===== config.mk =====
export PLATFORM = asap7
export DESIGN_NAME = pipeline_mem_stage
export DESIGN_NICKNAME = d
export VERILOG_FILES = /design/src/rtl/pipeline_mem_stage.sv
export SDC_FILE = /design/constraint.sdc
export NUM_CORES = 1
export LEC_CHECK = 0
export BUFFER_PORTS_ARGS = -buffer_cell BUFx2_ASAP7_75t_R
export CAP_MARGIN = 25
export CORE_MARGIN = 1
export CORE_UTILIZATION = 55
export CORNER = TC
export CTS_CLUSTER_SIZE = 8
export DETAILED_ROUTE_END_ITERATION = 10
export PLACE_DENSITY = 0.77
export SYNTH_ARGS = -nofsm -noshare
export SYNTH_HDL_FRONTEND = slang
export SYNTH_SLANG_ARGS = --single-unit

===== constraint.sdc =====
# times in ps, capacitances in fF
create_clock -name clk -period 800 [get_ports clk]
set_input_delay 160 -clock clk [delete_from_list [all_inputs] [get_ports clk]]
set_output_delay 160 -clock clk [all_outputs]
set_load 0.5 [all_outputs]

===== src/rtl/pipeline_mem_stage.sv =====
// Memory-access stage of the 5-stage RV64 pipeline.
// Registers the EX bundle, runs loads/stores over a req/ack data-memory port,
// lane-aligns store data, extends load data and stalls upstream while an access
// is outstanding.
// Optional build macro: MISALIGN_TRAP_EN -- misaligned accesses are not issued and
// are flagged on misalign_MEM; without it the offset is masked to natural alignment.
module pipeline_mem_stage #(
    parameter int unsigned XLEN         = 64,
    parameter int unsigned DMEM_TIMEOUT = 0
) (
    input  logic            clk,
    input  logic            reset,
    input  logic            valid_EX,
    input  logic [XLEN-1:0] alu_result_EX,
    input  logic [XLEN-1:0] rs2_data_EX,
    input  logic [4:0]      rd_EX,
    input  logic            reg_write_EX,
    input  logic [1:0]      rf_wr_sel_EX,
    input  logic            mem_read_EX,
    input  logic            mem_write_EX,
    input  logic [2:0]      funct3_EX,
    input  logic [XLEN-1:0] pc_EX,
    output logic            stall_MEM,
    output logic            dmem_req,
    output logic            dmem_we,
    output logic [XLEN-1:0] dmem_addr,
    output logic [XLEN-1:0] dmem_wdata,
    output logic [7:0]      dmem_wstrb,
    input  logic [XLEN-1:0] dmem_rdata,
    input  logic            dmem_ack,
    output logic [XLEN-1:0] alu_result_MEM,
    output logic [XLEN-1:0] mem_data_MEM,
    output logic [4:0]      rd_MEM,
    output logic            reg_write_MEM,
    output logic [1:0]      rf_wr_sel_MEM,
    output logic [XLEN-1:0] pc_MEM,
    output logic            dmem_err_MEM
`ifdef MISALIGN_TRAP_EN
    ,
    output logic            misalign_MEM
`endif
);

    typedef enum logic [0:0] {StIdle, StAccess} state_e;

    state_e          state_q;
    // An instruction accepted on a completion edge waits here one cycle.
    logic            pend_q;
    logic [XLEN-1:0] hold_alu_q, hold_rs2_q, hold_pc_q;
    logic [4:0]      hold_rd_q;
    logic            hold_reg_write_q, hold_read_q, hold_write_q;
    logic [1:0]      hold_rf_wr_sel_q;
    logic [2:0]      hold_funct3_q;
    logic [2:0]      hold_off_q;
    logic [31:0]     tmo_cnt_q;

    logic            in_valid, in_mem, trap, timeout_hit, done;
    logic [XLEN-1:0] in_alu, in_rs2, in_pc;
    logic [4:0]      in_rd;
    logic            in_reg_write, in_read, in_write;
    logic [1:0]      in_rf_wr_sel;
    logic [2:0]      in_funct3, off_mask, off_m;
    logic [7:0]      in_strb;
    logic [XLEN-1:0] in_wdata, ld_shift, ld_data;

    assign timeout_hit = (DMEM_TIMEOUT != 0) && (tmo_cnt_q == DMEM_TIMEOUT - 1);
    assign done        = (state_q == StAccess) && (dmem_ack || timeout_hit);
    assign stall_MEM   = ((state_q == StAccess) && !done) || pend_q;
    assign in_valid    = (state_q == StIdle) && (pend_q || valid_EX);
    assign in_mem      = in_read || in_write;

    // Select the instruction entering the stage: the parked one has priority.
    always_comb begin
        if (pend_q) begin
            in_alu       = hold_alu_q;
            in_rs2       = hold_rs2_q;
            in_pc        = hold_pc_q;
            in_rd        = hold_rd_q;
            in_reg_write = hold_reg_write_q;
            in_rf_wr_sel = hold_rf_wr_sel_q;
            in_read      = hold_read_q;
            in_write     = hold_write_q;
            in_funct3    = hold_funct3_q;
        end else begin
            in_alu       = alu_result_EX;
            in_rs2       = rs2_data_EX;
            in_pc        = pc_EX;
            in_rd        = rd_EX;
            in_reg_write = reg_write_EX;
            in_rf_wr_sel = rf_wr_sel_EX;
            in_read      = mem_read_EX;
            in_write     = mem_write_EX;
            in_funct3    = funct3_EX;
        end
    end

    // Byte offset, alignment mask, store strobes and lane-shifted store data.
    always_comb begin
        off_mask = 3'b111;
        in_strb  = 8'h00;
        unique case (in_funct3[1:0])
            2'b00: off_mask = 3'b111;
            2'b01: off_mask = 3'b110;
            2'b10: off_mask = 3'b100;
            2'b11: off_mask = 3'b000;
        endcase
        off_m = in_alu[2:0] & off_mask;
        unique case (in_funct3[1:0])
            2'b00: in_strb = 8'h01 << off_m;
            2'b01: in_strb = 8'h03 << off_m;
            2'b10: in_strb = 8'h0F << off_m;
            2'b11: in_strb = 8'hFF;
        endcase
        if (in_funct3[1:0] == 2'b00) begin
            in_wdata = {(XLEN/8){in_rs2[7:0]}};
        end else begin
            in_wdata = in_rs2 << {off_m, 3'b000};
        end
`ifdef MISALIGN_TRAP_EN
        trap = in_mem && ((in_alu[2:0] & ~off_mask) != 3'b000);
`else
        trap = 1'b0;
`endif
    end

    // Extract the addressed lanes of the read data and extend per funct3.
    always_comb begin
        ld_shift = dmem_rdata >> {hold_off_q, 3'b000};
        case (hold_funct3_q)
            3'b000:  ld_data = {{(XLEN-8){ld_shift[7]}}, ld_shift[7:0]};
            3'b001:  ld_data = {{(XLEN-16){ld_shift[15]}}, ld_shift[15:0]};
            3'b010:  ld_data = {{(XLEN-32){ld_shift[31]}}, ld_shift[31:0]};
            3'b011:  ld_data = ld_shift;
            3'b100:  ld_data = {{(XLEN-8){1'b0}}, ld_shift[7:0]};
            3'b101:  ld_data = {{(XLEN-16){1'b0}}, ld_shift[15:0]};
            3'b110:  ld_data = {{(XLEN-32){1'b0}}, ld_shift[31:0]};
            default: ld_data = '0;
        endcase
    end

    // FSM, holding registers, memory port and write-back outputs.
    always_ff @(posedge clk) begin
        if (reset) begin
            state_q          <= StIdle;
            pend_q           <= 1'b0;
            hold_alu_q       <= '0;
            hold_rs2_q       <= '0;
            hold_pc_q        <= '0;
            hold_rd_q        <= '0;
            hold_reg_write_q <= 1'b0;
            hold_rf_wr_sel_q <= '0;
            hold_read_q      <= 1'b0;
            hold_write_q     <= 1'b0;
            hold_funct3_q    <= '0;
            hold_off_q       <= '0;
            tmo_cnt_q        <= '0;
            dmem_req         <= 1'b0;
            dmem_we          <= 1'b0;
            dmem_addr        <= '0;
            dmem_wdata       <= '0;
            dmem_wstrb       <= '0;
            alu_result_MEM   <= '0;
            mem_data_MEM     <= '0;
            rd_MEM           <= '0;
            reg_write_MEM    <= 1'b0;
            rf_wr_sel_MEM    <= '0;
            pc_MEM           <= '0;
            dmem_err_MEM     <= 1'b0;
`ifdef MISALIGN_TRAP_EN
            misalign_MEM     <= 1'b0;
`endif
        end else begin
            reg_write_MEM <= 1'b0;
            dmem_err_MEM  <= 1'b0;
`ifdef MISALIGN_TRAP_EN
            misalign_MEM  <= 1'b0;
`endif
            unique case (state_q)
                StIdle: begin
                    if (in_valid) begin
                        pend_q           <= 1'b0;
                        hold_alu_q       <= in_alu;
                        hold_rs2_q       <= in_rs2;
                        hold_pc_q        <= in_pc;
                        hold_rd_q        <= in_rd;
                        hold_reg_write_q <= in_reg_write;
                        hold_rf_wr_sel_q <= in_rf_wr_sel;
                        hold_read_q      <= in_read;
                        hold_write_q     <= in_write;
                        hold_funct3_q    <= in_funct3;
                        hold_off_q       <= off_m;
                        if (in_mem && !trap) begin
                            state_q    <= StAccess;
                            tmo_cnt_q  <= '0;
                            dmem_req   <= 1'b1;
                            // Read wins when both read and write are set.
                            dmem_we    <= in_write && !in_read;
                            dmem_addr  <= {in_alu[XLEN-1:3], 3'b000};
                            dmem_wdata <= in_read ? '0 : in_wdata;
                            dmem_wstrb <= in_read ? 8'h00 : in_strb;
                        end else begin
                            alu_result_MEM <= in_alu;
                            rd_MEM         <= in_rd;
                            rf_wr_sel_MEM  <= in_rf_wr_sel;
                            pc_MEM         <= in_pc;
                            reg_write_MEM  <= in_reg_write && !trap;
`ifdef MISALIGN_TRAP_EN
                            misalign_MEM   <= trap;
`endif
                        end
                    end
                end
                StAccess: begin
                    tmo_cnt_q <= tmo_cnt_q + 32'd1;
                    if (done) begin
                        state_q  <= StIdle;
                        dmem_req <= 1'b0;
                        dmem_we  <= 1'b0;
                        pc_MEM   <= hold_pc_q;
                        // Ack wins over a simultaneous timeout.
                        if (dmem_ack) begin
                            alu_result_MEM <= hold_alu_q;
                            rd_MEM         <= hold_rd_q;
                            rf_wr_sel_MEM  <= hold_rf_wr_sel_q;
                            reg_write_MEM  <= hold_reg_write_q;
                            if (hold_read_q) mem_data_MEM <= ld_data;
                        end else begin
                            dmem_err_MEM <= 1'b1;
                        end
                        // Upstream advances this edge, so park the EX bundle.
                        if (valid_EX) begin
                            pend_q           <= 1'b1;
                            hold_alu_q       <= alu_result_EX;
                            hold_rs2_q       <= rs2_data_EX;
                            hold_pc_q        <= pc_EX;
                            hold_rd_q        <= rd_EX;
                            hold_reg_write_q <= reg_write_EX;
                            hold_rf_wr_sel_q <= rf_wr_sel_EX;
                            hold_read_q      <= mem_read_EX;
                            hold_write_q     <= mem_write_EX;
                            hold_funct3_q    <= funct3_EX;
                        end
                    end
                end
                default: state_q <= StIdle;
            endcase
        end
    end

endmodule


Yosys cells after proc, flatten, opt, wreduce, memory -nomap -nowiden. Index checks and enable logic that the tools add are counted.

Shift operators: 5. Mux-type cells: 91. Reductions and logical operators: 20. Equality and inequality tests: 16. Bitwise operators: 3.

Operator list (count): 64-bit 2-to-1 mux (21); 64-bit case mux with 2 select lines (5); 64-bit case mux with 7 select lines (1); 64-bit by 6-bit << shifter with 64-bit output (1); 64-bit by 6-bit right shift with 64-bit output (1); 5-bit 2-to-1 mux (8); 8-bit case mux with 4 select lines (1); 1-bit 2-to-1 mux (28); 5-bit case mux with 2 select lines (2); 2-bit 2-to-1 mux (8); 1-bit case mux with 2 select lines (8); 3-bit 2-to-1 mux (4); 2-bit != test (second input constant) (6); 3-bit case mux with 4 select lines (1); 3-bit AND reduction (4); 4-bit AND reduction (3); 3-bit == test (second input constant) (3); 8-bit 2-to-1 mux (1); 2-bit case mux with 2 select lines (2); 1-bit by 3-bit << shifter with 8-bit output (first input constant) (1); 2-bit by 3-bit << shifter with 8-bit output (first input constant) (1); 4-bit by 3-bit << shifter with 8-bit output (first input constant) (1); 3-bit by 2-bit == test with 1-bit output (second input constant) (2); 3-bit case mux with 2 select lines (1); other kinds (13) (21).

Register bits: 546. Logic and storage cells: 160. Bits of input ports: 273.

Longest topological paths before layout. Gate-level depths: netlist of the first run.

Depth in word-level cells: 7. Mapped depth: 10. Gate-level depth less buffers: 6.

Worst setup path before layout of the first run. OpenSTA, ideal clock, no wires.

Path kind: input to register. Start: input mem_read_EX. End: register alu_result_MEM[0]. Setup slack: 392.1 ps. Required time: 779.6 ps. Cell stages on the path: 8. Arrival: 387.5 ps. Path buffers: 2. Cell sequence: INVx1 -> AND2x2 -> AO32x1 -> AO21x1 -> BUFx2 -> BUFx2 -> OA211x2 -> AOI211x1.

Longest elaborated chain between the ends: 4.

Ends and longest elaborated chain: start, declared (line 19) `input logic mem_read_EX,`; 1-bit 2-to-1 mux (line 74) `if (pend_q) begin`; 1-bit logical OR (line 70) `assign in_mem = in_read || in_write;`; 2-bit != test (no source line); 4-bit AND reduction (no source line); end signal, assigned (line 202) `alu_result_MEM <= in_alu;`; end signal, assigned (line 222) `alu_result_MEM <= hold_alu_q;`; end, declared (line 31) `output logic [XLEN-1:0] alu_result_MEM,`.

Every way passes these cells. A chain may end at the register's enable or synchronous reset.

Worst setup path in the final report of the first run.
Start: register pend_q. End: register dmem_wdata[51].

Longest elaborated chain between the ends: 7. Elaborated cells between the ends (all ways): 18.

Ends and longest elaborated chain: start, declared (line 48) `logic pend_q;`; start signal, assigned (line 145) `pend_q <= 1'b0;`; start signal, assigned (line 181) `pend_q <= 1'b0;`; start signal, assigned (line 232) `pend_q <= 1'b1;`; 3-bit 2-to-1 mux (line 74); 2-bit == test, or another cell as far along (line 101) `unique case (in_funct3[1:0])`; 3-bit case mux with 4 select lines (line 101); 3-bit bitwise AND (line 107) `off_m = in_alu[2:0] & off_mask;`; 64-bit by 6-bit << shifter with 64-bit output (line 117) `in_wdata = in_rs2 << {off_m, 3'b000};`; 64-bit 2-to-1 mux (line 114) `if (in_funct3[1:0] == 2'b00) begin`; 64-bit 2-to-1 mux (line 199) `dmem_wdata <= in_read ? '0 : in_wdata;`; end signal, assigned (line 199); end, declared (line 27) `output logic [XLEN-1:0] dmem_wdata,`.

Parallel ways exist; a longest one is shown, timed or not. The select of a mux whose other input is x is not followed.

==> summary.md, run 1 <==
| Metric | Value |
|---|---|
| Die area | `~910 µm²` |
| Worst path slowest cell | `DFFHQNx3` |
| Setup Buffers After CTS | `0` |
| Hold WS | `around 58 ps` |
| Synth area leader | `DFFHQNx1` |
| Worst path buffer plus inverter count | `1` |
| Switch share | `about 28%` |
| Max clock buf depth | `3` |
| CP top delay family | `simple AND/OR/NAND/NOR gates` |
| Commonest cells post-synth | `DFFHQNx1 (546), NAND2x1 (465), OA211x2 (447)` |
| Core Area | `between 700 and 800 µm²` |
| Unrepaired setup endpoints after global routing | `false` |
| Cell leakage power | `between 400 and 500 nW` |
| PnR Total Power | `2.47 mW` |
| Period utilisation layout | `74.5%` |
| Status | `finished, final reports clean` |
| Max IR drop VDD | `about 2.0 mV` |
| First-pass DRT Iterations | `4` |
| Reg power frac | `a little under 40%` |
| Antenna cells | `0` |
| M2 WL | `4110 µm` |
| GPL Wtd Cong | `between 0.6 and 0.7` |
| Register area | `159 µm²` |
| Fill cells | `roughly 4100` |
| Pwr dens | `about 5000 nW/µm²` |
| Final count of hold timing violations | `0` |
| Final net count | `slightly above 4000` |
| DR iter-0 viols | `between 1000 and 1500` |
| Top sig layer | `M7` |
| M4 WL post-DR | `between 1500 and 2000 µm` |
| Final Skew | `between 10 and 15 ps` |
| HP Class | `flip-flop to flip-flop` |
| DP HPWL | `between 8000 and 9000 µm` |
| Fin. max-slew vios | `0` |
| Detailed-route via count | `roughly 35000` |
| Mapped cell area | `between 400 and 500 µm²` |
| Drt via density | `about 8.5` |
| Synthesized area per cell | `between 0.1 and 0.15 µm²` |
| Fin util | `a little over three fifths` |
| Placed instance count | `3973` |
| Die Wd | `30.2 µm` |
| CP Class | `flip-flop to flip-flop` |
| CTS H-Tree Depth | `3` |
| CTS buffer count | `78` |
| First-pass GRT wire length | `approximately 18000 µm` |
| Yosys top cell area share | `~36%` |
| Relative slew slack | `under 10%` |
| Slowest stage delay, CP | `136 ps` |
| Final min period | `596 ps` |
| Critical path peak fanout | `57` |
| Root buf cell | `BUFx8` |
| Cell Chain, Critical Path | `INVx4 -> OR3x1 -> NAND2x1 -> AND2x2 -> AO221x1 -> OA211x2` |
| I/O Buffers | `609` |
| Clock Power Share | `a little over two fifths` |
| Crit. End Element | `flip-flop` |
| Most common cell in the netlist | `DFFHQNx1` |
| Pin count of the biggest net entering global routing | `around 180` |
| I/O pins | `about 610` |
| Drt wl/cell | `2.93 µm` |
| Post_cts resized | `0` |
| Seq/Total Area, Yosys | `36.4%` |
| Number of cell rows | `around 100` |
| Main synth FF type | `DFFHQNx1` |
| Power share of the combinational group | `19.0%` |
| Slew @ Worst Pin | `about 310 ps` |
| Asr flop ratio synth | `0%` |
| Top cells by area, synth | `DFFHQNx1 (36%), OA211x2 (12%), NAND2x1 (9.3%), AOI211x1 (8.4%), BUFx2 (4.8%)` |
| Routed Antenna Nets | `0` |
| Multi-input gate area | `~240 µm²` |
| Internal Power | `around 1.8 mW` |
| Hold buffer count at cts | `0` |
| WP data required | `a little under 900 ps` |
| Layout area overhead | `13.7%` |
| Share of cells above drive strength 1 | `between 40% and 50%` |
| Final setup TNS | `0 ps` |
| Grt ovf | `0` |
| Max Clk Rate | `about 1700 MHz` |
| Clock slew at reported path FFs | `between 10 and 15 ps` |
| Max_cap viols | `0` |
| Final setup violating endpoints | `0` |
| CTS tree | `done` |
| Final std cells w/o fill | `between 4000 and 5000` |
| Die Height | `30.2 µm` |
| Library cells used by synthesis | `40` |
| #FFs+latches synth | `around 550` |
| Switching power total | `about 0.7 mW` |
| M3 wire len | `between 5000 and 6000 µm` |
| Vias in the first global route | `around 30000` |
| CTS sink cnt | `546` |
| Arrival @ worst endpoint | `about 680 ps` |
| Routed WL | `between 10000 and 15000 µm` |
| Syn Inst Count | `~3400` |
| GRT Util Overall | `between 15 and 20%` |
| Clock Latency Late Sink | `roughly 100 ps` |
| DR DRC count | `0` |
| Type of origin of the critical path | `flip-flop` |
| Initial Util | `between 50% and 60%` |
| Yosys Warn Count | `1` |
## per-layer routing
layer	track usage, %	vias to the layer above
M1	-	12600
M2	34.5	18600
M3	28.6	2855
M4	6.00	598
M5	5.00	11
M6	0	4
M7	0	-
## path summary, 6_finish.rpt
kind	to	start	depth (start not counted)	slack, ps
worst min-delay path	pc_MEM[44]$_SDFFE_PP0P_	pc_MEM[44]$_SDFFE_PP0P_	1	58
worst min register to register	pc_MEM[44]$_SDFFE_PP0P_	pc_MEM[44]$_SDFFE_PP0P_	1	58
worst max register to register	dmem_wdata[51]$_SDFFE_PP0P_	pend_q$_SDFFE_PP0P_	6	204
worst max-delay path	dmem_wdata[51]$_SDFFE_PP0P_	pend_q$_SDFFE_PP0P_	6	204
## cell families after synthesis
kind of cell    count (synthesis)  synth area share [%]
other cells                     1               0.00999
simple gates                  924                  18.7
buf+inv                       726                  9.72
flops                         546                  36.4
compound gates               1196                  35.2
## worst reg2reg max path, delay by kind of cell (launching register included)
family / cells / stage delay (ps)
buffers and inverters: 1 / 71
and+or+nand+nor: 3 / 309
AOI/OAI and AO/OA: 2 / 60
DFF: 1 / 136
## power groups by stage
stage	clock (mW)	sequential, mW	combinational (mW)
after floorplan	0	0.960	0.358
after global placement	0	0.971	0.459
after detailed placement	0	0.972	0.461
after CTS	1.05	0.954	0.463
after global routing	1.08	0.958	0.488
final	1.05	0.955	0.469
## area by class of cell
cell class	count	area share, %
inverters	402	3.56
repair buffers	642	9.87
tie cells	4	0.0352
flip-flops and latches	546	32.0
clock inverters	7	0.571
clock buffers	90	4.99
multi-input cells	2120	47.4
well taps	261	1.53
## per-stage QoR
stage,setup slack (ps),instance area [µm²]
finish,204,498
global route,197,498
CTS,225,497
detailed placement,214,469
global placement,216,469
floorplan,392,438
## flip-flops by register name, summed over array words and instances, names as in the netlist, 2 cells and up
register / count
alu_result_MEM: 64
dmem_addr: 61
dmem_wdata: 64
dmem_wstrb: 8
hold_alu_q: 64
hold_funct3_q: 3
hold_off_q: 3
hold_pc_q: 64
hold_rd_q: 5
hold_rf_wr_sel_q: 2
hold_rs2_q: 64
mem_data_MEM: 64
pc_MEM: 64
rd_MEM: 5
rf_wr_sel_MEM: 2
## placed cells by master, fill, tap and decap left out, drive strengths merged, types with 3 or more instances in the layout
master,instances
OR4,11
AO22,16
OR2,72
AOI21,31
OA22,6
OAI21,41
CKINVDC,6
AND4,49
OA222,9
AND2,157
OR3,31
DFFHQN,546
OA21,102
AOI221,62
AO221,20
NAND2,466
OAI22,12
AO32,35
OA211,447
AO21,183
AOI211,210
TIELO,4
INV,403
AOI22,8
AO211,3
OA221,6
NOR2,104
AND3,31
BUF,732
Note: power is estimated with default switching activity, not from simulation.
==> inputs of run 2 (changes only) <==
CORE_UTILIZATION = 52   (was 55)
PLACE_DENSITY = 0.76   (was 0.77)
clock period = 529 ps   (was 800 ps; I/O delays follow)
==> run 2 against run 1 <==
  * Clock power grew 51%
  * Routed wire length grew 3.1%
  * Critical path depth shrank 1
  * Clock skew grew 1.8 ps
  * Flip-flop and latch count did not move
  * Sequential share of layout area fell by 0.24 points
  * Largest power group unchanged
==> summary.md, run 2 (synthesized netlist as in run 1, its figures left out) <==
| Metric | Value |
|---|---|
| Max Clk Rate | `between 2000 and 2500 MHz` |
| Post_cts resized | `0` |
| Hold endpoint | `hold_rs2_q[51]$_SDFFE_PP0P_` |
| Final min period | `464 ps` |
| DR DRC count | `0` |
| Drt via density | `roughly 8.5` |
| Crit. End Element | `flip-flop` |
| Relative slew slack | `around 14%` |
| R2r setup slk | `65 ps` |
| Worst r2r src | `pend_q$_SDFFE_PP0P_` |
| CP Class | `flip-flop to flip-flop` |
| Max IR drop VDD | `3.36 mV` |
| Die Height | `31.0 µm` |
| Max_cap viols | `0` |
| Final net count | `roughly 4100` |
| Crit Reg-Reg Endpoint | `dmem_addr[35]$_SDFFE_PP0P_` |
| Fin worst setup slack | `about 65 ps` |
| WP data required | `~610 ps` |
| Core Area | `about 840 µm²` |
| M4 WL post-DR | `roughly 1800 µm` |
| R2R cell count | `5` |
| Hold WS | `roughly 34 ps` |
| CTS H-Tree Depth | `3` |
| CTS sink cnt | `546` |
| I/O Buffers | `between 600 and 700` |
| Layout area overhead | `14.5%` |
| Switching power total | `approximately 1.1 mW` |
| Initial Util | `approximately 52%` |
| Final count of hold timing violations | `0` |
| Status | `finished, final reports clean` |
| I/O pins | `a little over 600` |
| Antenna cells | `0` |
| Clock slew at reported path FFs | `roughly 11 ps` |
| DP HPWL | `between 8000 and 9000 µm` |
| Period utilisation layout | `~88%` |
| Internal Power | `between 2 and 3 mW` |
| Number of cell rows | `about 110` |
| Pre-CTS setup slack | `roughly 87 ps` |
| Die Wd | `31.0 µm` |
| Final std cells w/o fill | `just over 4000` |
| Drt wl/cell | `about 3 µm` |
| Power share of the combinational group | `between 10% and 20%` |
| CTS tree | `done` |
| M2 WL | `~4200 µm` |
| Worst hold stages | `2` |
| DR iter-0 viols | `1140` |
| Vias in the first global route | `30300` |
| Most common library cell in the layout ignoring fill and taps | `BUFx2` |
| Slew @ Worst Pin | `about 270 ps` |
| CTS buffer count | `78` |
| Detailed-route via count | `roughly 35000` |
| Final setup TNS | `0 ps` |
| Switch share | `around 28%` |
| Root buf cell | `BUFx8` |
| PnR Total Power | `approximately 3.7 mW` |
| Final setup violating endpoints | `0` |
| Placed instance count | `around 4000` |
| Pwr dens | `between 7000 and 8000 nW/µm²` |
| Grt ovf | `0` |
| M3 wire len | `~5700 µm` |
| HP Class | `input port to flip-flop` |
| Max clock buf depth | `3` |
| Arrival @ worst endpoint | `546 ps` |
| Pin count of the biggest net entering global routing | `approximately 120` |
| Final Skew | `14.3 ps` |
| Routed Antenna Nets | `0` |
| Reg power frac | `between 30% and 40%` |
| Commonest non-fill, non-tap cells in the layout | `BUFx2 (617), DFFHQNx1 (543), NAND2x1 (465)` |
| Clock Power Share | `a little over two fifths` |
| Routed WL | `roughly 12000 µm` |
| GRT Util Overall | `14.7%` |
| Type of origin of the critical path | `flip-flop` |
| Cell leakage power | `~430 nW` |
| Clock Latency Late Sink | `between 100 and 150 ps` |
| Die area | `962 µm²` |
| GPL Wtd Cong | `between 0.6 and 0.7` |
| Setup Buffers After CTS | `0` |
| First-pass DRT Iterations | `5` |
| Critical path peak fanout | `42` |
| Fin. max-slew vios | `0` |
| Hold path startpoint | `rs2_data_EX[51]` |
| Share of cells above drive strength 1 | `about two fifths` |
| Hold buffer count at cts | `0` |
| First-pass GRT wire length | `around 18000 µm` |
| Unrepaired setup endpoints after global routing | `false` |
==> run 2: cell count changes in the layout (fill, tap and decap cells not counted) <==
cell and delta:
BUFx16f -1, BUFx2 -2, BUFx24 -2, BUFx3 +19, BUFx6f +17, CKINVDCx11 -1
CKINVDCx20 +2
==> run 2: how the worst max path moves through the flow <==
stage | start | to | slack (ps) | depth (start not counted)
2_1_floorplan | mem_read_EX | alu_result_MEM[0]$_SDFFE_PP0P_ | 175 | 8
3_3_place_gp | funct3_EX[1] | dmem_wdata[52]$_SDFFE_PP0P_ | 92 | 8
3_5_place_dp | funct3_EX[1] | dmem_wdata[52]$_SDFFE_PP0P_ | 87 | 8
4_1_cts | pend_q$_SDFFE_PP0P_ | dmem_addr[35]$_SDFFE_PP0P_ | 87 | 5
5_1_grt | pend_q$_SDFFE_PP0P_ | dmem_addr[35]$_SDFFE_PP0P_ | 58 | 5
6_report | pend_q$_SDFFE_PP0P_ | dmem_addr[35]$_SDFFE_PP0P_ | 65 | 5
==> run 2: cell type report <==
type                            instances  area, µm²
Sequential cell                       546        159
Tap cell                              268       7.81
Inverter                              402       17.7
Timing Repair Buffer                  676       52.4
Tie cell                                4      0.175
Clock inverter                          8       3.57
Clock buffer                           87       24.4
Fill cell                            4282        335
Multi-Input combinational cell       2120        236
==> run 2: critical path, cell delays in order (launching register included) <==
cell	delay, ps
DFFHQNx3	91
INVx4	54
BUFx3	50
AO221x2	81
BUFx3	70
AOI211x1	48
==> run 2: through the flow <==
step	instance area [µm²]	utilization (%)
floorplan	438	-
global placement	473	56.6
detailed placement	473	56.6
CTS	501	59.9
global route	501	60.0
finish	501	60.0
==> run 2: per-layer routing <==
layer,share of wire [%],up-vias,global-route usage [%]
M1,-,12700,-
M2,34,18600,32.8
M3,46,2944,28.6
M4,15,576,6.13
M5,5.0,16,4.62
M6,0.024,4,0
M7,0.041,-,0.0577
==> run 2: power by group through the flow <==
stage / logic [mW] / clock network, mW / registers, mW
final: 0.719 / 1.59 / 1.44
after floorplan: 0.541 / 0 / 1.45
after CTS: 0.712 / 1.59 / 1.44
after global placement: 0.706 / 0 / 1.46
after global routing: 0.748 / 1.64 / 1.44
after detailed placement: 0.708 / 0 / 1.47
==> inputs of run 3 (changes only) <==
CORE_UTILIZATION = 25   (was 52)
PLACE_DENSITY = 0.42   (was 0.76)
==> run 3 against run 2 <==
  * Sequential share of layout area fell by 0.39 points
  * Flip-flop and latch count unchanged
  * First-iteration DRC count down 35%
  * Maximum frequency fell by 8.3%
  * Clock power about the same
  * Clock skew is 1.5 ps lower
  * Critical endpoint is now stall_MEM
  * Highest routed layer unchanged
==> summary.md, run 3 (synthesized netlist as in run 1, its figures left out) <==
| Metric | Value |
|---|---|
| Status | `finished, final reports clean` |
| Arrival @ worst endpoint | `400 ps` |
| Detailed-route via count | `between 30000 and 40000` |
| I/O pins | `approximately 600` |
| First-pass GRT wire length | `21700 µm` |
| Max IR drop VDD | `about 3.5 mV` |
| Root buf cell | `BUFx8` |
| Pin count of the biggest net entering global routing | `about 150` |
| Slew @ Worst Pin | `260 ps` |
| CTS H-Tree Depth | `3` |
| Vias in the first global route | `30300` |
| Drt via density | `8.22` |
| PnR Total Power | `approximately 3.8 mW` |
| Relative slew slack | `between 10% and 20%` |
| M3 usage | `a little under a fifth` |
| Final setup violating endpoints | `0` |
| Die Height | `about 44 µm` |
| DR iter-0 viols | `about 740` |
| Initial Util | `roughly a quarter` |
| GPL Wtd Cong | `roughly 0.60` |
| Share of cells above drive strength 1 | `41.5%` |
| Worst path slowest cell | `DFFHQNx3` |
| Pre-CTS setup slack | `roughly 80 ps` |
| Cell leakage power | `between 400 and 500 nW` |
| Critical path peak fanout | `76` |
| Unrepaired setup endpoints after global routing | `false` |
| CTS sink cnt | `about 550` |
| DR DRC count | `0` |
| Period utilisation layout | `between 90% and 100%` |
| Hold buffer count at cts | `0` |
| Cell Chain, Critical Path | `INVx5 -> BUFx8 -> OR2x2 -> BUFx2` |
| M2 usage | `a little over a fifth` |
| Most common library cell in the layout ignoring fill and taps | `BUFx2` |
| Routed Antenna Nets | `0` |
| Drt wl/cell | `roughly 3.7 µm` |
| Max clock buf depth | `3` |
| GRT Util Overall | `9.49%` |
| Core Area | `1740 µm²` |
| Commonest non-fill, non-tap cells in the layout | `BUFx2 (619), DFFHQNx1 (543), NAND2x1 (465)` |
| Final setup TNS | `0 ps` |
| Layout area overhead | `15.9%` |
| Crit. End Element | `output pin` |
| Fin. max-slew vios | `0` |
| Number of cell rows | `approximately 150` |
| DP HPWL | `11500 µm` |
| Post_cts resized | `0` |
| Die area | `around 1900 µm²` |
| CTS buffer count | `78` |
| First-pass DRT Iterations | `5` |
| Hold WS | `between 20 and 30 ps` |
| I/O Buffers | `approximately 600` |
| GRT M4 Usage | `around 3.5%` |
| Antenna cells | `0` |
| Routed WL | `roughly 16000 µm` |
| Clock Latency Late Sink | `around 110 ps` |
| CTS tree | `done` |
| Slowest stage delay, CP | `95 ps` |
| Fin worst setup slack | `roughly 23 ps` |
| Final Skew | `between 10 and 15 ps` |
| Final min period | `506 ps` |
| Final count of hold timing violations | `0` |
| Setup Buffers After CTS | `0` |
| Final net count | `between 4000 and 5000` |
| Gr busiest metal | `M2` |
| Die Wd | `43.8 µm` |
| Fin util | `slightly below 30%` |
| Max Clk Rate | `between 1500 and 2000 MHz` |
| Pwr dens | `approximately 7500 nW/µm²` |
| Clock slew at reported path FFs | `about 11 ps` |
| Max_cap viols | `0` |
| Grt ovf | `0` |
| Type of origin of the critical path | `flip-flop` |
| HP Class | `input port to flip-flop` |
| WP data required | `approximately 420 ps` |
| CP Class | `flip-flop to output pin` |
run 3: cell count changes in the layout (fill, tap and decap cells not counted):
cell	delta
BUFx6f	-2
BUFx3	+6
INVx4	-1
INVx5	+1
BUFx2	+2
BUFx8	+1
BUFx10	+2
BUFx24	+4
run 3: report_power, final:
group / switching [mW] / internal [mW]
clock network: 0.618 / 0.994
logic: 0.402 / 0.346
registers: 0.0693 / 1.37
total: 1.09 / 2.71
run 3: layout make-up:
| type | instances | area (µm²) |
|---|---|---|
| inverter | 402 | 17.7 |
| tie | 4 | 0.175 |
| clock inverter | 8 | 3.57 |
| fill | 8057 | 1230 |
| timing repair buffer | 687 | 55.0 |
| sequential | 546 | 159 |
| tap | 386 | 11.3 |
| clock buffer | 89 | 24.5 |
| multi-input combinational | 2120 | 236 |
run 3: critical path, delay by kind of cell, from the launching register on:
| family | cells | cell delay (ps) |
|---|---|---|
| and+or+nand+nor | 1 | 44 |
| buffers and inverters | 3 | 115 |
| DFF | 1 | 95 |
run 3: final timing paths:
kind / start / endpoint / slack [ps] / cells past startpoint
setup / recovery: pend_q$_SDFFE_PP0P_ / stall_MEM / 23 / 4
hold / removal: rd_EX[4] / hold_rd_q[4]$_SDFFE_PP0P_ / 29 / 2
setup reg to reg: pend_q$_SDFFE_PP0P_ / dmem_wdata[39]$_SDFFE_PP0P_ / 74 / 7
hold reg to reg: pc_MEM[36]$_SDFFE_PP0P_ / pc_MEM[36]$_SDFFE_PP0P_ / 58 / 1
run 3: metal layers:
| layer | wire length [µm] | share of wire [%] |
|---|---|---|
| M2 | 6380 | 40 |
| M4 | 1380 | 8.7 |
| M3 | 7390 | 47 |
| M6 | 9 | 0.057 |
| M7 | 15 | 0.095 |
| M5 | 647 | 4.1 |
run 3: stage by stage:
| step | cell area [µm²] | instances |
|---|---|---|
| 6_report | 508 | 4242 |
| 5_1_grt | 508 | 4242 |
| 4_1_cts | 505 | 4237 |
| 3_5_place_dp | 477 | 4140 |
| 3_3_place_gp | 477 | 4139 |
| 2_1_floorplan | 438 | 3396 |
